**src/rtl/dmem_pkg.sv**
```systemverilog
// Shared definitions for the data-memory arbiter.
//   state_t     : arbiter FSM encoding (idle, response pending on port 0 / 1)
//   PORT0/PORT1 : requester index constants used by the grant logic
package dmem_pkg;

  typedef enum logic [1:0] {
    ST_IDLE  = 2'd0,
    ST_RESP0 = 2'd1,
    ST_RESP1 = 2'd2
  } state_t;

  localparam logic PORT0 = 1'b0;
  localparam logic PORT1 = 1'b1;

endpackage

```
**src/rtl/rr_arb2.sv**
```systemverilog
// Two-input round-robin selector.
//   req0, req1 : request lines
//   rr         : preferred port when both request
//   gnt_any    : at least one request present
//   gnt_port   : index of the selected port (meaningful when gnt_any)
module rr_arb2
  import dmem_pkg::*;
(
  input  logic req0,
  input  logic req1,
  input  logic rr,
  output logic gnt_any,
  output logic gnt_port
);

  always_comb begin
    gnt_any  = req0 | req1;
    gnt_port = PORT0;
    if (req0 && req1) begin
      gnt_port = rr;
    end else if (req1) begin
      gnt_port = PORT1;
    end
  end

endmodule

```
**src/rtl/dmem_arbiter.sv**
```systemverilog
// Arbitrates two requesters onto a single-port data memory with a
// combinational read path. One request is accepted per IDLE cycle; the
// response (read data, or zero for a write) is held in a per-port register
// until the owner consumes it, then the FSM returns to IDLE.
//   clk, reset             : clock, synchronous active-high reset
//   pN_req_*               : requester N request channel (valid/ready)
//   pN_rsp_*               : requester N response channel (valid/ready)
//   mem_*                  : data memory control, address, write/read data
module dmem_arbiter
  import dmem_pkg::*;
#(
  parameter int DATA_WIDTH     = 32,
  parameter int MEM_ADDR_WIDTH = 10
) (
  input  logic                      clk,
  input  logic                      reset,
  input  logic                      p0_req_valid,
  input  logic                      p0_req_we,
  input  logic [MEM_ADDR_WIDTH-1:0] p0_req_addr,
  input  logic [DATA_WIDTH-1:0]     p0_req_wdata,
  output logic                      p0_req_ready,
  output logic                      p0_rsp_valid,
  output logic [DATA_WIDTH-1:0]     p0_rsp_rdata,
  input  logic                      p0_rsp_ready,
  input  logic                      p1_req_valid,
  input  logic                      p1_req_we,
  input  logic [MEM_ADDR_WIDTH-1:0] p1_req_addr,
  input  logic [DATA_WIDTH-1:0]     p1_req_wdata,
  output logic                      p1_req_ready,
  output logic                      p1_rsp_valid,
  output logic [DATA_WIDTH-1:0]     p1_rsp_rdata,
  input  logic                      p1_rsp_ready,
  output logic                      mem_read_en,
  output logic                      mem_write_en,
  output logic [MEM_ADDR_WIDTH-1:0] mem_address,
  output logic [DATA_WIDTH-1:0]     mem_write_data,
  input  logic [DATA_WIDTH-1:0]     mem_read_data
);

  state_t                      state_q;
  state_t                      state_d;
  logic                        rr_q;
  logic                        arb_any;
  logic                        gnt_port_p0;
  logic                        grant_p0;
  logic                        sel_we_p0;
  logic [MEM_ADDR_WIDTH-1:0]   sel_addr_p0;
  logic [DATA_WIDTH-1:0]       sel_wdata_p0;
  logic [DATA_WIDTH-1:0]       rsp_rdata0_p1;
  logic [DATA_WIDTH-1:0]       rsp_rdata1_p1;

  // ---- stage p0: grant selection and memory access ----
  rr_arb2 u_rr_arb2 (
    .req0     (p0_req_valid),
    .req1     (p1_req_valid),
    .rr       (rr_q),
    .gnt_any  (arb_any),
    .gnt_port (gnt_port_p0)
  );

  // Gating with reset keeps ready and mem_write_en low in a reset cycle,
  // so a request coinciding with reset never commits a write.
  assign grant_p0     = (state_q == ST_IDLE) && !reset && arb_any;
  assign sel_we_p0    = (gnt_port_p0 == PORT1) ? p1_req_we    : p0_req_we;
  assign sel_addr_p0  = (gnt_port_p0 == PORT1) ? p1_req_addr  : p0_req_addr;
  assign sel_wdata_p0 = (gnt_port_p0 == PORT1) ? p1_req_wdata : p0_req_wdata;

  always_comb begin
    state_d        = state_q;
    p0_req_ready   = 1'b0;
    p1_req_ready   = 1'b0;
    mem_read_en    = 1'b0;
    mem_write_en   = 1'b0;
    mem_address    = '0;
    mem_write_data = '0;
    if (grant_p0) begin
      p0_req_ready   = (gnt_port_p0 == PORT0);
      p1_req_ready   = (gnt_port_p0 == PORT1);
      mem_read_en    = ~sel_we_p0;
      mem_write_en   = sel_we_p0;
      mem_address    = sel_addr_p0;
      mem_write_data = sel_wdata_p0;
    end
    case (state_q)
      ST_IDLE: begin
        if (grant_p0) begin
          state_d = (gnt_port_p0 == PORT1) ? ST_RESP1 : ST_RESP0;
        end
      end
      ST_RESP0: if (p0_rsp_ready) state_d = ST_IDLE;
      ST_RESP1: if (p1_rsp_ready) state_d = ST_IDLE;
      default:  state_d = ST_IDLE;
    endcase
  end

  // ---- stage p1: response registers, held until consumed ----
  always_ff @(posedge clk) begin
    if (reset) begin
      state_q       <= ST_IDLE;
      rr_q          <= PORT0;
      rsp_rdata0_p1 <= '0;
      rsp_rdata1_p1 <= '0;
    end else begin
      state_q <= state_d;
      if (grant_p0) begin
        rr_q <= ~gnt_port_p0;
        if (gnt_port_p0 == PORT0) begin
          rsp_rdata0_p1 <= sel_we_p0 ? '0 : mem_read_data;
        end else begin
          rsp_rdata1_p1 <= sel_we_p0 ? '0 : mem_read_data;
        end
      end
    end
  end

  assign p0_rsp_valid = (state_q == ST_RESP0);
  assign p1_rsp_valid = (state_q == ST_RESP1);
  assign p0_rsp_rdata = rsp_rdata0_p1;
  assign p1_rsp_rdata = rsp_rdata1_p1;

endmodule

```
**config.mk**
```make
export PLATFORM = ihp-sg13g2
export DESIGN_NAME = dmem_arbiter
export DESIGN_NICKNAME = d
export VERILOG_FILES = /design/src/rtl/dmem_pkg.sv /design/src/rtl/rr_arb2.sv /design/src/rtl/dmem_arbiter.sv
export SDC_FILE = /design/constraint.sdc
export NUM_CORES = 1
export LEC_CHECK = 0
export BUFFER_PORTS_ARGS = -buffer_cell sg13g2_buf_2
export CORE_MARGIN = 20
export CORE_UTILIZATION = 42
export DETAILED_ROUTE_END_ITERATION = 8
export GPL_ROUTABILITY_DRIVEN = 0
export GPL_TIMING_DRIVEN = 0
export PLACE_DENSITY_LB_ADDON = 0.25
export SETUP_SLACK_MARGIN = 0.15
export SKIP_LAST_GASP = 1
export SYNTH_ARGS = -nofsm -noshare
export SYNTH_HDL_FRONTEND = slang
export SYNTH_SLANG_ARGS = --single-unit
```
**constraint.sdc**
```tcl
create_clock -name clk -period 0.95 [get_ports clk]
set_input_delay 0.095 -clock clk [delete_from_list [all_inputs] [get_ports clk]]
set_output_delay 0.095 -clock clk [all_outputs]
set_load 0.03 [all_outputs]
```
Yosys cells after proc, flatten, opt, wreduce, memory -nomap -nowiden

Cells that the tools add are included.

Register bits after elaboration: 67
Output and inout port bits: 112
Logic and storage cells: 37
Input bits: 124

Multiplexer cells: 17
Reduce and logical (&&, ||, !) cells: 8
Bitwise operators: 3
Equal/unequal tests: 5

Operators by type and width:

| operator             | number |
|---|---|
| $mux W32             | 3 |
| $mux W10             | 2 |
| $mux W2              | 4 |
| $mux W1              | 7 |
| $pmux W2 S3          | 1 |
| $ne A2 B1 Y1 const B | 2 |
| $reduce_and A2 Y1    | 2 |
| $logic_and A1 B1 Y1  | 3 |
| $reduce_and A3 Y1    | 1 |
| $eq A2 B1 Y1 const B | 1 |
| $eq A2 B2 Y1 const B | 1 |
| $logic_not A2 Y1     | 1 |
| $ne A2 B2 Y1 const B | 1 |
| $not A1 Y1           | 2 |
| $logic_not A1 Y1     | 1 |
| $or A1 B1 Y1         | 1 |

Depth between registers and ports, before layout

Gate-level depths: netlist of run 1.

Depth in word-level cells: 5
Gate-level depth with buffers: 8

Hierarchy

From an unflattened synthesis of run 1, not the netlist that was laid out.

Cell total of the unflattened synthesis: 457
Area, all modules: 6,954.6 sq um

Modules (own cells, without submodules):

| module       | area an instance (sq um) | cells each | instances |
|---|---|---|---|
| dmem_arbiter | 6,927.4                  | 454        | 1 |
| rr_arb2      | 27.2                     | 3          | 1 |

Worst setup path after synthesis of run 1

Ideal clock, no wire load.

Path type: register to output
From: register state_q[1]
To: output mem_write_data[14]
Cell stages (with the launch flop): 9
Slack: -44 ps
Data arrival time: 899 ps
Required time: 855 ps
Cell sequence: dfrbpq_1 -> nor3_2 -> nand3_1 -> buf_2 -> inv_4 -> buf_8 -> buf_8 -> a22oi_1 -> inv_1

Cells in the longest elaborated chain, start to end: 4

Ends and longest elaborated chain:

| element                           | line                | text |
|---|---|---|
| from (decl)                       | dmem_arbiter.sv:40  | `state_t state_q;` |
| from (signal assigned)            | dmem_arbiter.sv:104 | `state_q <= state_d;` |
| $logic_not A2 Y1                  | dmem_arbiter.sv:63  | `assign grant_p0 = (state_q == ST_IDLE) && !reset && arb_any;` |
| $logic_and A1 B1 Y1 (2 in series) | dmem_arbiter.sv:63  |  |
| $mux W32                          | dmem_arbiter.sv:76  | `if (grant_p0) begin` |
| to (decl)                         | dmem_arbiter.sv:36  | `output logic [DATA_WIDTH-1:0] mem_write_data,` |

No other way between the ends.

Worst setup path in the final report of run 1

From: register state_q[0]
To: output mem_write_data[5]

Same word-level chain as after synthesis.

==> run_results.csv, run 1 <==
group,metric,value,unit
run_status,run_status,"finished with violations",
run_status,failed_checks,"fanout limit, setup timing",
setup_path,required,0.85,ns
finish,drive_above_1_share,47.0,%
floorplan,starting_density,43.5,%
route,detailroute.via_count,4715,
grt,largest_net_degree_at_the_start_of_global_routing,17,
synth,netlist_instances,404,
floorplan,ioPinCount,236,
route,routed-wl-metal3,9770,um
setup_path,timing.critical_path.arrival,1.46,ns
route,firstDrtPassIters,5,
sta,worst_slew_pin_slew,0.193,ns
grt,wire_length_of_the_first_global_routing_pass,35700,um
clock_network,path_clk_slew,0.03,ns
grt,overflow,0,
synth,synthesis.yosys.warnings,1,
route,route.layer.metal2.wl,15400,um
floorplan,die-height,165,um
sta,timing.clock.skew,0.00436,ns
sta,grt_setup_unrepaired,"yes",
job,cap_violations,0,
finish,num_antenna_cells,0,
floorplan,nWellTaps,0,
setup_path,endpoint_kind,"output pin",
setup_path,timing.critical_path.fanout_max,7,
setup_path,timing.critical_path.from_type,"register",
floorplan,fp.dieW,165,um
route,detail_route.drc_violations,0,
route,drt-total-wl,26800,um
pwr,static-leakage-power,306,nW
clock_network,clk_root_buffer_cell,"sg13g2_buf_4",
finish,net_count_of_the_finished_layout,960,
setup_path,timing.setup.critical_path_class,"reg -> out",
clock_network,cts_num_sinks,67,
synth,share_of_yosys_cell_area_claimed_by_the_top_area_cell_type,50.0,%
synth,synth-seq-cells,67,
clock_network,clkLatencyLatePin,0.34,ns
synth,synth_cell_types,21,
synth,ranking_of_synthesized_cells_by_area,"sg13g2_dfrbpq_1, sg13g2_nand3b_1, sg13g2_o21ai_1",
route,per_cell_routed_wire_length,31.6,um
synth,post_synthesis_cell_area,6570,um2
grt,antenna_violations_before_repair,0,
finish,area_delta_synth_final,105,%
sta,final_setup_violation_count,114,
sta,setup_slack,-0.601,ns
synth,synth-seq-area-share,50.0,%
placement,post-place-ws,-0.755,ns
sta,pins_over_their_fanout_limit,1,
pwr,power_density,647,nW/um2
sta,final_cycle_utilization_of_the_critical_path,163,%
placement,place.detailed.hpwl,18000,um
placement,buffer_ports.inserted,235,
sta,final_period_minus_worst_setup_slack,1.55,ns
clock_network,max-clock-path-buffers,2,
pwr,vdd_drop_max,0.0139,V
route,drt.antenna.violating_nets,0,
clock_network,cts_tree,"built",
clock_network,cts-buffers-inserted,17,
sta,slew-limit-headroom,92.3,%
pwr,totalPowerFinal,8.71,mW
floorplan,floorplan.die_area,27300,um2
route,initialDrtViolationCount,395,
floorplan,std_cell_rows,32,
sta,final-max-slew-violation-count,0,
clock_network,cts-htree-levels,4,
synth,syn_area_per_cell,16.3,um2
grt,globalRouteTotalUtil,12.2,%
synth,synth.largest_area_cell,"sg13g2_dfrbpq_1",
sta,hold_viol_final,0,
route,via_per_inst,5.57,
floorplan,core,15100,um2
hold_path,worst_hold_check_path_type,"in -> reg",
grt,grt_pass1_vias,4628,
sta,timing.fmax,645,MHz
route,metal4RoutedLength,1680,um
through the flow:
step	setup TNS [ns]	area, um2	hold WS [ns]	utilization [%]	cells
floorplan	0	7320	0.197	-	470
global placement	-7.65	9450	0.273	62.6	705
detailed placement	-48.98	9710	0.272	64.3	741
CTS	-33.58	12700	0.0748	84.0	831
global route	-49.56	13500	0.115	89.2	847
finish	-42.26	13500	0.107	89.2	847
area by class of cell:
type / count / area (um2)
Clock buffer: 17 / 392
Clock inverter: 13 / 70.8
Sequential cell: 67 / 3290
Timing Repair Buffer: 347 / 5270
Tie cell: 67 / 486
Buffer: 38 / 1060
Fill cell: 396 / 1630
Inverter: 44 / 334
Multi-Input combinational cell: 254 / 2560
worst max-delay path: stages, from the launching register on:
cell             delay (ns)
sg13g2_dfrbpq_2        0.19
sg13g2_nor3_2          0.13
sg13g2_nand3_1         0.12
sg13g2_buf_2           0.12
sg13g2_inv_4           0.05
sg13g2_buf_16          0.07
sg13g2_buf_16          0.08
sg13g2_buf_16          0.07
sg13g2_buf_1           0.07
sg13g2_a22oi_1         0.10
sg13g2_inv_2           0.05
sg13g2_buf_8           0.08
routing by layer:
metal / GRT usage (%) / share of wire, %
Metal2: 34.1 / 57
Metal3: 16.5 / 36
Metal4: 0.371 / 6.3
Metal5: 0 / 0
power by group:
part	internal, mW	total (mW)	switching (mW)
clock	1.31	2.18	0.873
sequential	4.02	4.08	0.0587
combinational	1.41	2.45	1.04
total	6.74	8.71	1.97
timing repair:
item	4_1_cts	5_1_grt
gates resized for setup	229	72
endpoints found under the setup margin	114	127
pin swaps	49	57
hold buffers	35	0
endpoints found under the hold margin	67	0
setup buffers	25	16
cells in the mapped netlist:
library cell and instances:
sg13g2_a22oi_1 42, sg13g2_inv_4 2, sg13g2_nor3_2 1, sg13g2_nor2_1 4, sg13g2_o21ai_1 65, sg13g2_a21oi_1 1
sg13g2_dfrbpq_1 67, sg13g2_nand3_1 2, sg13g2_buf_1 15, sg13g2_nand2_1 66, sg13g2_buf_2 2, sg13g2_nand3b_1 64
sg13g2_buf_4 11, sg13g2_tiehi 1, sg13g2_buf_8 10, sg13g2_a21o_1 2, sg13g2_mux2_1 1, sg13g2_nand2b_1 1
sg13g2_nor2b_1 3, sg13g2_inv_1 42, sg13g2_nor3_1 2
registers in the layout (all words and copies together) (netlist names):
signal        count
rr_q              1
p1_rsp_rdata     32
p0_rsp_rdata     32
state_q           2
layout by cell type (no fill, tap or decap), types with 34 or more instances in the layout:
master,count
sg13g2_nand3b_1,64
sg13g2_o21ai_1,65
sg13g2_dfrbpq_1,62
sg13g2_inv_2,42
sg13g2_tiehi,67
sg13g2_buf_8,98
sg13g2_nand2_1,56
sg13g2_dlygate4sd3_1,35
sg13g2_a22oi_1,42
sg13g2_buf_2,183
sg13g2_buf_1,34
sg13g2_buf_16,38
cell families (layout without fill, tap and decap cells):
group / Yosys count / in the layout / share of synthesized area (%)
other: 1 / 67 / 0.110
AND/OR/NAND/NOR: 143 / 143 / 21.5
buffers and inverters: 82 / 459 / 11.8
multiplexers: 1 / 1 / 0.276
flip-flops: 67 / 67 / 50.0
AO/OA/AOI/OAI: 110 / 110 / 16.4
worst paths after layout:
kind,slack (ns),end,cells past startpoint,startpoint
hold / removal,0.11,rr_q,4,p1_req_valid
setup / recovery,-0.60,mem_write_data[5],11,state_q[0]
hold reg to reg,0.30,p0_rsp_rdata[13],2,p0_rsp_rdata[13]
setup reg to reg,-0.33,p0_rsp_rdata[21],10,state_q[0]
Note: power is estimated with default switching activity, not from simulation.
==> inputs of run 2 (changes only) <==
Settings changed: CORE_UTILIZATION 42 to 50.
Clock period 0.95 ns to 1.98 ns, I/O delays scaled along.
==> run 2 against run 1 <==
  * The flow finishes with violations (fanout limit)
  * Wire length shrank 18%
  * Count of clock-buffer cells in the layout did not move
  * Sequential cell count did not move
  * Global-route usage fell by 0.17 points
  * Worst hold slack worse by 0.068 ns
  * Via count is 12% lower
==> run_results.csv, run 2 (same netlist as run 1, synthesis figures left out) <==
group,metric,value,unit
run_status,run_status,"finished with violations",
run_status,failed_checks,"fanout limit",
setup_path,timing.setup.critical_path_class,"reg -> out",
floorplan,starting_density,52.5,%
grt,overflow,0,
clock_network,cts.hold.buffers_added,0,
floorplan,core,12500,um2
setup_path,worst_path_largest_cell_delay,0.21,ns
setup_path,timing.critical_path.slowest_stage_cell,"sg13g2_dfrbpq_2",
setup_path,endpoint,"mem_write_data[4]",
setup_path,cp.buffers_inverters,8,
finish,num_antenna_cells,0,
route,detail_route.drc_violations,0,
setup_path,crit-reg2reg-capture,"p1_rsp_rdata[2]",
clock_network,cts-buffers-inserted,17,
sta,worst_slew_pin_slew,0.202,ns
clock_network,clkLatencyLatePin,0.33,ns
finish,finish.instance_area,10100,um2
floorplan,fp.dieW,155,um
hold_path,worst_hold_check_path_type,"in -> reg",
route,per_cell_routed_wire_length,28.5,um
sta,pins_over_their_fanout_limit,1,
finish,drive_above_1_share,37.7,%
setup_path,timing.critical_path.fanout_max,8,
finish,area_delta_synth_final,53.6,%
floorplan,nWellTaps,0,
setup_path,required,1.78,ns
sta,final_setup_violation_count,0,
setup_path,timing.critical_path.from_type,"register",
sta,timing.clock.skew,0.00597,ns
floorplan,floorplan.die_area,23900,um2
clock_network,max-clock-path-buffers,2,
pwr,vdd_drop_max,0.00561,V
job,cap_violations,0,
finish,net_count_of_the_finished_layout,888,
grt,antenna_violations_before_repair,0,
setup_path,r2r-start,"rr_q",
clock_network,cts_num_sinks,67,
sta,slew-limit-headroom,91.9,%
floorplan,die-height,155,um
setup_path,cpLargestDelayFamily,"buffers and inverters",
setup_path,timing.critical_path.depth,11,
floorplan,ioPinCount,236,
sta,worst_hold_slack,0.0393,ns
route,initialDrtViolationCount,208,
sta,grt_setup_unrepaired,"no",
sta,final_cycle_utilization_of_the_critical_path,87.9,%
setup_path,timing.critical_path.arrival,1.54,ns
floorplan,std_cell_rows,29,
finish,mostFrequentLayoutCell,"sg13g2_buf_2",
sta,hold_viol_final,0,
clock_network,path_clk_slew,0.03,ns
pwr,static-leakage-power,231,nW
pwr,power_density,364,nW/um2
route,drt.antenna.violating_nets,0,
clock_network,cts-htree-levels,4,
placement,dpl-instance-area,9440,um2
sta,timing.fmax,575,MHz
placement,buffer_ports.inserted,235,
setup_path,setup.worst_path.start,"state_q[1]",
clock_network,cts_tree,"built",
sta,totalNegativeSetupSlack,0,ns
setup_path,r2r_cells,8,
clock_network,clk_root_buffer_cell,"sg13g2_buf_4",
setup_path,endpoint_kind,"output pin",
grt,wire_length_of_the_first_global_routing_pass,31400,um
finish,fin_util,80.6,%
placement,place.detailed.hpwl,18300,um
route,via_per_inst,5.38,
setup_path,setup.reg_to_reg.worst_slack,0.65,ns
setup_path,worst_path_most_repeated_cell,"sg13g2_buf_8",
sta,final-max-slew-violation-count,0,
finish,final_cell_mix,"sg13g2_buf_2, sg13g2_tiehi, sg13g2_nand2_1",
grt,grt_pass1_vias,4072,
route,firstDrtPassIters,4,
route,detailroute.via_count,4168,
setup_path,cells_traversed_along_the_worst_timing_path,"nor3_2 > nand3_1 > buf_4 > inv_4 > buf_8 > buf_8 > buf_8 > buf_4 > a22oi_1 > inv_1 > buf_2",
route,drt-total-wl,22000,um
grt,largest_net_degree_at_the_start_of_global_routing,17,
grt,globalRouteTotalUtil,12.0,%
sta,final_period_minus_worst_setup_slack,1.74,ns
run 2: changes by cell type in the layout (fill, tap and decap cells not counted), sizes merged:
cell,before,now
dlygate4sd3,35,0
buf,367,330
run 2: worst min path at each step:
| stage | from | to | slack [ns] | cells past startpoint |
|---|---|---|---|---|
| 2_1_floorplan | rr_q | rr_q | 0.28 | 2 |
| 4_1_cts | mem_read_data[22] | p0_rsp_rdata[22] | 0.03 | 3 |
| 6_report | mem_read_data[22] | p0_rsp_rdata[22] | 0.04 | 3 |
| 3_3_place_gp | p0_rsp_rdata[27] | p0_rsp_rdata[27] | 0.28 | 2 |
| 5_1_grt | mem_read_data[8] | p1_rsp_rdata[8] | 0.01 | 3 |
| 3_5_place_dp | p0_rsp_rdata[13] | p0_rsp_rdata[13] | 0.29 | 2 |
run 2: repair_timing:
| item | in CTS | in global routing |
|---|---|---|
| endpoints found under the setup margin | 39 | 33 |
| setup buffers | 3 | 1 |
| cloned | 0 | 0 |
| resized for setup | 17 | 20 |
| pin swaps | 2 | 5 |
run 2: layer usage:
layer | share of wire, % | wire (um) | vias up | track usage, %
Metal1 | - | - | 2093 | -
Metal2 | 54 | 11900 | 1928 | 32.5
Metal3 | 42 | 9350 | 145 | 17.4
Metal4 | 3.7 | 819 | 2 | 0.0964
Metal5 | 0.014 | 3 | - | 0
run 2: power breakdown:
part           switching, mW  internal, mW  total, mW
registers             0.0266          1.93       1.95
clock network          0.414         0.628       1.04
logic                  0.392         0.289      0.682
run 2: metrics by stage:
step	std cells	power, mW	worst slack (ns)
floorplan	470	2.33	0.883
global placement	705	2.58	0.723
detailed placement	741	2.62	0.146
CTS	774	3.66	0.159
global route	775	3.79	0.128
finish	775	3.68	0.240
run 2: tightest hold or removal path, delay by kind of cell:
family,cells,cell delay [ns]
simple gates,1,0.03
compound gates,1,0.04
buf+inv,1,0.06
run 2: area by class of cell:
| type | instances | area, um2 |
|---|---|---|
| Sequential cell | 67 | 3290 |
| Clock inverter | 13 | 70.8 |
| Clock buffer | 17 | 392 |
| Inverter | 44 | 250 |
| Tie cell | 67 | 486 |
| Multi-Input combinational cell | 254 | 2510 |
| Fill cell | 528 | 2430 |
| Timing Repair Buffer | 275 | 2570 |
| Buffer | 38 | 528 |
==> inputs of run 3 (changes only) <==
Settings changed: ABC_AREA set to 1.
==> run 3 against run 2 <==
  * The flow still finishes with violations (fanout limit)
  * Sequential power about the same
  * Die area up 0.82%
  * Via count up 3.5%
  * Count of clock-buffer cells in the layout unchanged
  * Sequential cell count unchanged
  * Wire length down 3.7%
  * First-iteration DRC count down 1.4%
  * Critical path depth down 1
  * Non-clock buffer count down 7
  * Worst hold slack better by 0.0045 ns
  * Combinational power down 9.7%
  * Highest routed layer is now Metal4
==> run_results.csv, run 3 <==
group,metric,value,unit
run_status,run_status,"finished with violations",
run_status,failed_checks,"fanout limit",
sta,slew-limit-headroom,90.1,%
floorplan,die-height,155,um
finish,mostFrequentLayoutCell,"sg13g2_buf_2",
pwr,power_density,356,nW/um2
sta,final_setup_violation_count,0,
route,route.layer.metal2.wl,11100,um
placement,placed_instance_count,813,
grt,grt_util_metal4,0.250,%
clock_network,cts-buffers-inserted,17,
finish,layoutNonFillerInstCount,851,
clock_network,cts_tree,"built",
clock_network,cts_num_sinks,67,
route,metal4RoutedLength,1090,um
floorplan,std_cell_rows,29,
setup_path,cp.buffers_inverters,5,
clock_network,cts.hold.buffers_added,0,
synth,syn_area_per_cell,13.8,um2
clock_network,clkLatencyLatePin,0.33,ns
route,firstDrtPassIters,4,
synth,synth-seq-area-share,49.4,%
pwr,pwr-share-clk,28.7,%
setup_path,cpLargestDelayFamily,"buffers and inverters",
sta,hold_viol_final,0,
floorplan,starting_density,52.8,%
sta,timing.fmax,569,MHz
grt,gr-max-usage-layer,"Metal2",
grt,metal3_usage,17.9,%
setup_path,required,1.78,ns
placement,buffer_ports.inserted,234,
floorplan,nWellTaps,0,
grt,largest_net_degree_at_the_start_of_global_routing,17,
floorplan,fp.dieW,155,um
route,drt.antenna.violating_nets,0,
route,detail_route.drc_violations,0,
setup_path,worst_path_largest_cell_delay,0.19,ns
sta,timing.clock.skew,0.00779,ns
pwr,totalPowerFinal,3.58,mW
synth,synth-seq-cells,67,
floorplan,ioPinCount,236,
clock_network,clk_root_buffer_cell,"sg13g2_buf_4",
route,via_per_inst,5.07,
pwr,vdd_drop_max,0.00722,V
synth,post_synthesis_cell_area,6640,um2
setup_path,cells_traversed_along_the_worst_timing_path,"nor2_2 > nand3_1 > buf_1 > nor2_2 > buf_1 > buf_1 > buf_1 > nand2_1 > o21ai_1 > buf_2",
synth,synth_ff_type,"sg13g2_dfrbpq_1",
clock_network,path_clk_slew,0.03,ns
pwr,power.share.switching,22.2,%
synth,yosys.cell_count.top_type,"sg13g2_nand2_1",
finish,net_count_of_the_finished_layout,964,
route,per_cell_routed_wire_length,25.0,um
grt,wire_length_of_the_first_global_routing_pass,31100,um
pwr,net-switching-power,0.797,mW
synth,netlist_instances,481,
sta,final_cycle_utilization_of_the_critical_path,88.8,%
sta,worst_slew_pin_slew,0.248,ns
grt,globalRouteTotalUtil,11.8,%
route,initialDrtViolationCount,205,
synth,ranking_of_synthesized_cells_by_area,"sg13g2_dfrbpq_1, sg13g2_nand2_1, sg13g2_nand3_1",
placement,place.detailed.hpwl,18000,um
finish,drive_above_1_share,33.1,%
route,detailroute.via_count,4315,
synth,synth.largest_area_cell,"sg13g2_dfrbpq_1",
pwr,power.internal,2.78,mW
route,routed-wl-metal3,9080,um
sta,final-max-slew-violation-count,0,
hold_path,worst_hold_check_path_type,"in -> reg",
setup_path,timing.critical_path.slowest_stage_cell,"sg13g2_dfrbpq_1",
sta,final_period_minus_worst_setup_slack,1.76,ns
job,cap_violations,0,
route,drt-total-wl,21200,um
grt,grtUsagemetal2,30.7,%
grt,antenna_violations_before_repair,0,
finish,area_delta_synth_final,51.3,%
grt,overflow,0,
setup_path,endpoint_kind,"output pin",
synth,synth_common_cells,"sg13g2_nand2_1, sg13g2_dfrbpq_1, sg13g2_nand3_1, sg13g2_inv_1, sg13g2_o21ai_1",
setup_path,timing.setup.critical_path_class,"reg -> out",
sta,grt_setup_unrepaired,"yes",
grt,grt_pass1_vias,4267,
finish,num_antenna_cells,0,
setup_path,timing.critical_path.arrival,1.56,ns
clock_network,max-clock-path-buffers,2,
setup_path,timing.critical_path.fanout_max,8,
pwr,static-leakage-power,232,nW
synth,synth_cell_types,17,
synth,synthesis.yosys.warnings,1,
floorplan,floorplan.die_area,24100,um2
setup_path,worst_path_most_repeated_cell,"sg13g2_buf_1",
pwr,comb_power_share,17.2,%
sta,totalNegativeSetupSlack,0,ns
setup_path,timing.critical_path.from_type,"register",
finish,final_cell_mix,"sg13g2_buf_2, sg13g2_nand2_1, sg13g2_dfrbpq_1, sg13g2_tiehi, sg13g2_nand3_1",
sta,pins_over_their_fanout_limit,1,
synth,share_of_yosys_cell_area_claimed_by_the_top_area_cell_type,49.4,%
pwr,p_seq_share,54.1,%
clock_network,cts-htree-levels,4,
floorplan,core,12600,um2
run 3: changes by cell type in the layout (fill, tap and decap cells not counted), sizes merged, moves of 23 or more:
cell / delta
nand2: +109
nand3b: -64
nor2b: +31
a22oi: -42
nand3: +64
o21ai: -23
run 3: per-stage QoR:
| stage | area (um2) | worst slack [ns] | hold slack (ns) | utilization [%] |
|---|---|---|---|---|
| after floorplan | 7120 | 0.641 | 0.291 | - |
| after global placement | 9250 | 0.493 | 0.281 | 73.5 |
| after detailed placement | 9480 | 0.122 | 0.284 | 75.4 |
| after CTS | 9980 | 0.161 | 0.0316 | 79.4 |
| after global routing | 10100 | 0.0925 | 0.0189 | 79.9 |
| final | 10100 | 0.223 | 0.0438 | 79.9 |
run 3: cell families (layout without fill, tap and decap cells):
group / Yosys count / after routing / synth area share [%]
AO/OA/AOI/OAI: 46 / 46 / 6.28
other: 1 / 67 / 0.109
flip-flops: 67 / 67 / 49.4
AND/OR/NAND/NOR: 284 / 284 / 34.0
buffers and inverters: 83 / 387 / 10.2
run 3: what timing repair did:
item | CTS | global route
pin swaps | 2 | 2
setup endpoints to repair | 37 | 36
setup buffers | 4 | 4
gates resized for setup | 6 | 7
endpoints found under the hold margin | 0 | 0
run 3: cell type report:
type | count | area [um2]
Multi-Input combinational cell | 330 | 2680
Inverter | 51 | 296
Timing Repair Buffer | 274 | 2450
Sequential cell | 67 | 3280
Tie cell | 67 | 486
Clock inverter | 13 | 70.8
Buffer | 32 | 397
Clock buffer | 17 | 392
Fill cell | 548 | 2520
run 3: power groups by stage:
stage	sequential, mW	clock (mW)	combinational (mW)
CTS	1.94	1.04	0.603
global placement	1.95	0	0.561
global route	1.94	1.09	0.661
finish	1.94	1.03	0.616
detailed placement	1.96	0	0.596
floorplan	2.01	0	0.266
run 3: path summary, 6_finish.rpt:
kind                     start                 end  slack, ns  cells after the start
min reg2reg   p1_rsp_rdata[18]    p1_rsp_rdata[18]       0.29                      2
min          mem_read_data[16]    p1_rsp_rdata[16]       0.04                      3
max reg2reg         state_q[1]    p1_rsp_rdata[12]       0.47                      9
max                 state_q[1]  mem_write_data[22]       0.22                     10
run 3: layer usage:
layer / vias up / part of all wire (%)
Metal3: 178 / 43
Metal1: 2217 / -
Metal5: - / 0
Metal4: 0 / 5.1
Metal2: 1920 / 52
run 3: worst register-to-register path: stages (launching register included):
cell	delay (ns)
sg13g2_dfrbpq_1	0.19
sg13g2_nor2_2	0.08
sg13g2_nand3_1	0.12
sg13g2_buf_1	0.11
sg13g2_nor2_2	0.13
sg13g2_buf_1	0.26
sg13g2_buf_8	0.14
sg13g2_buf_1	0.17
sg13g2_nand3_1	0.13
sg13g2_nand2_1	0.06
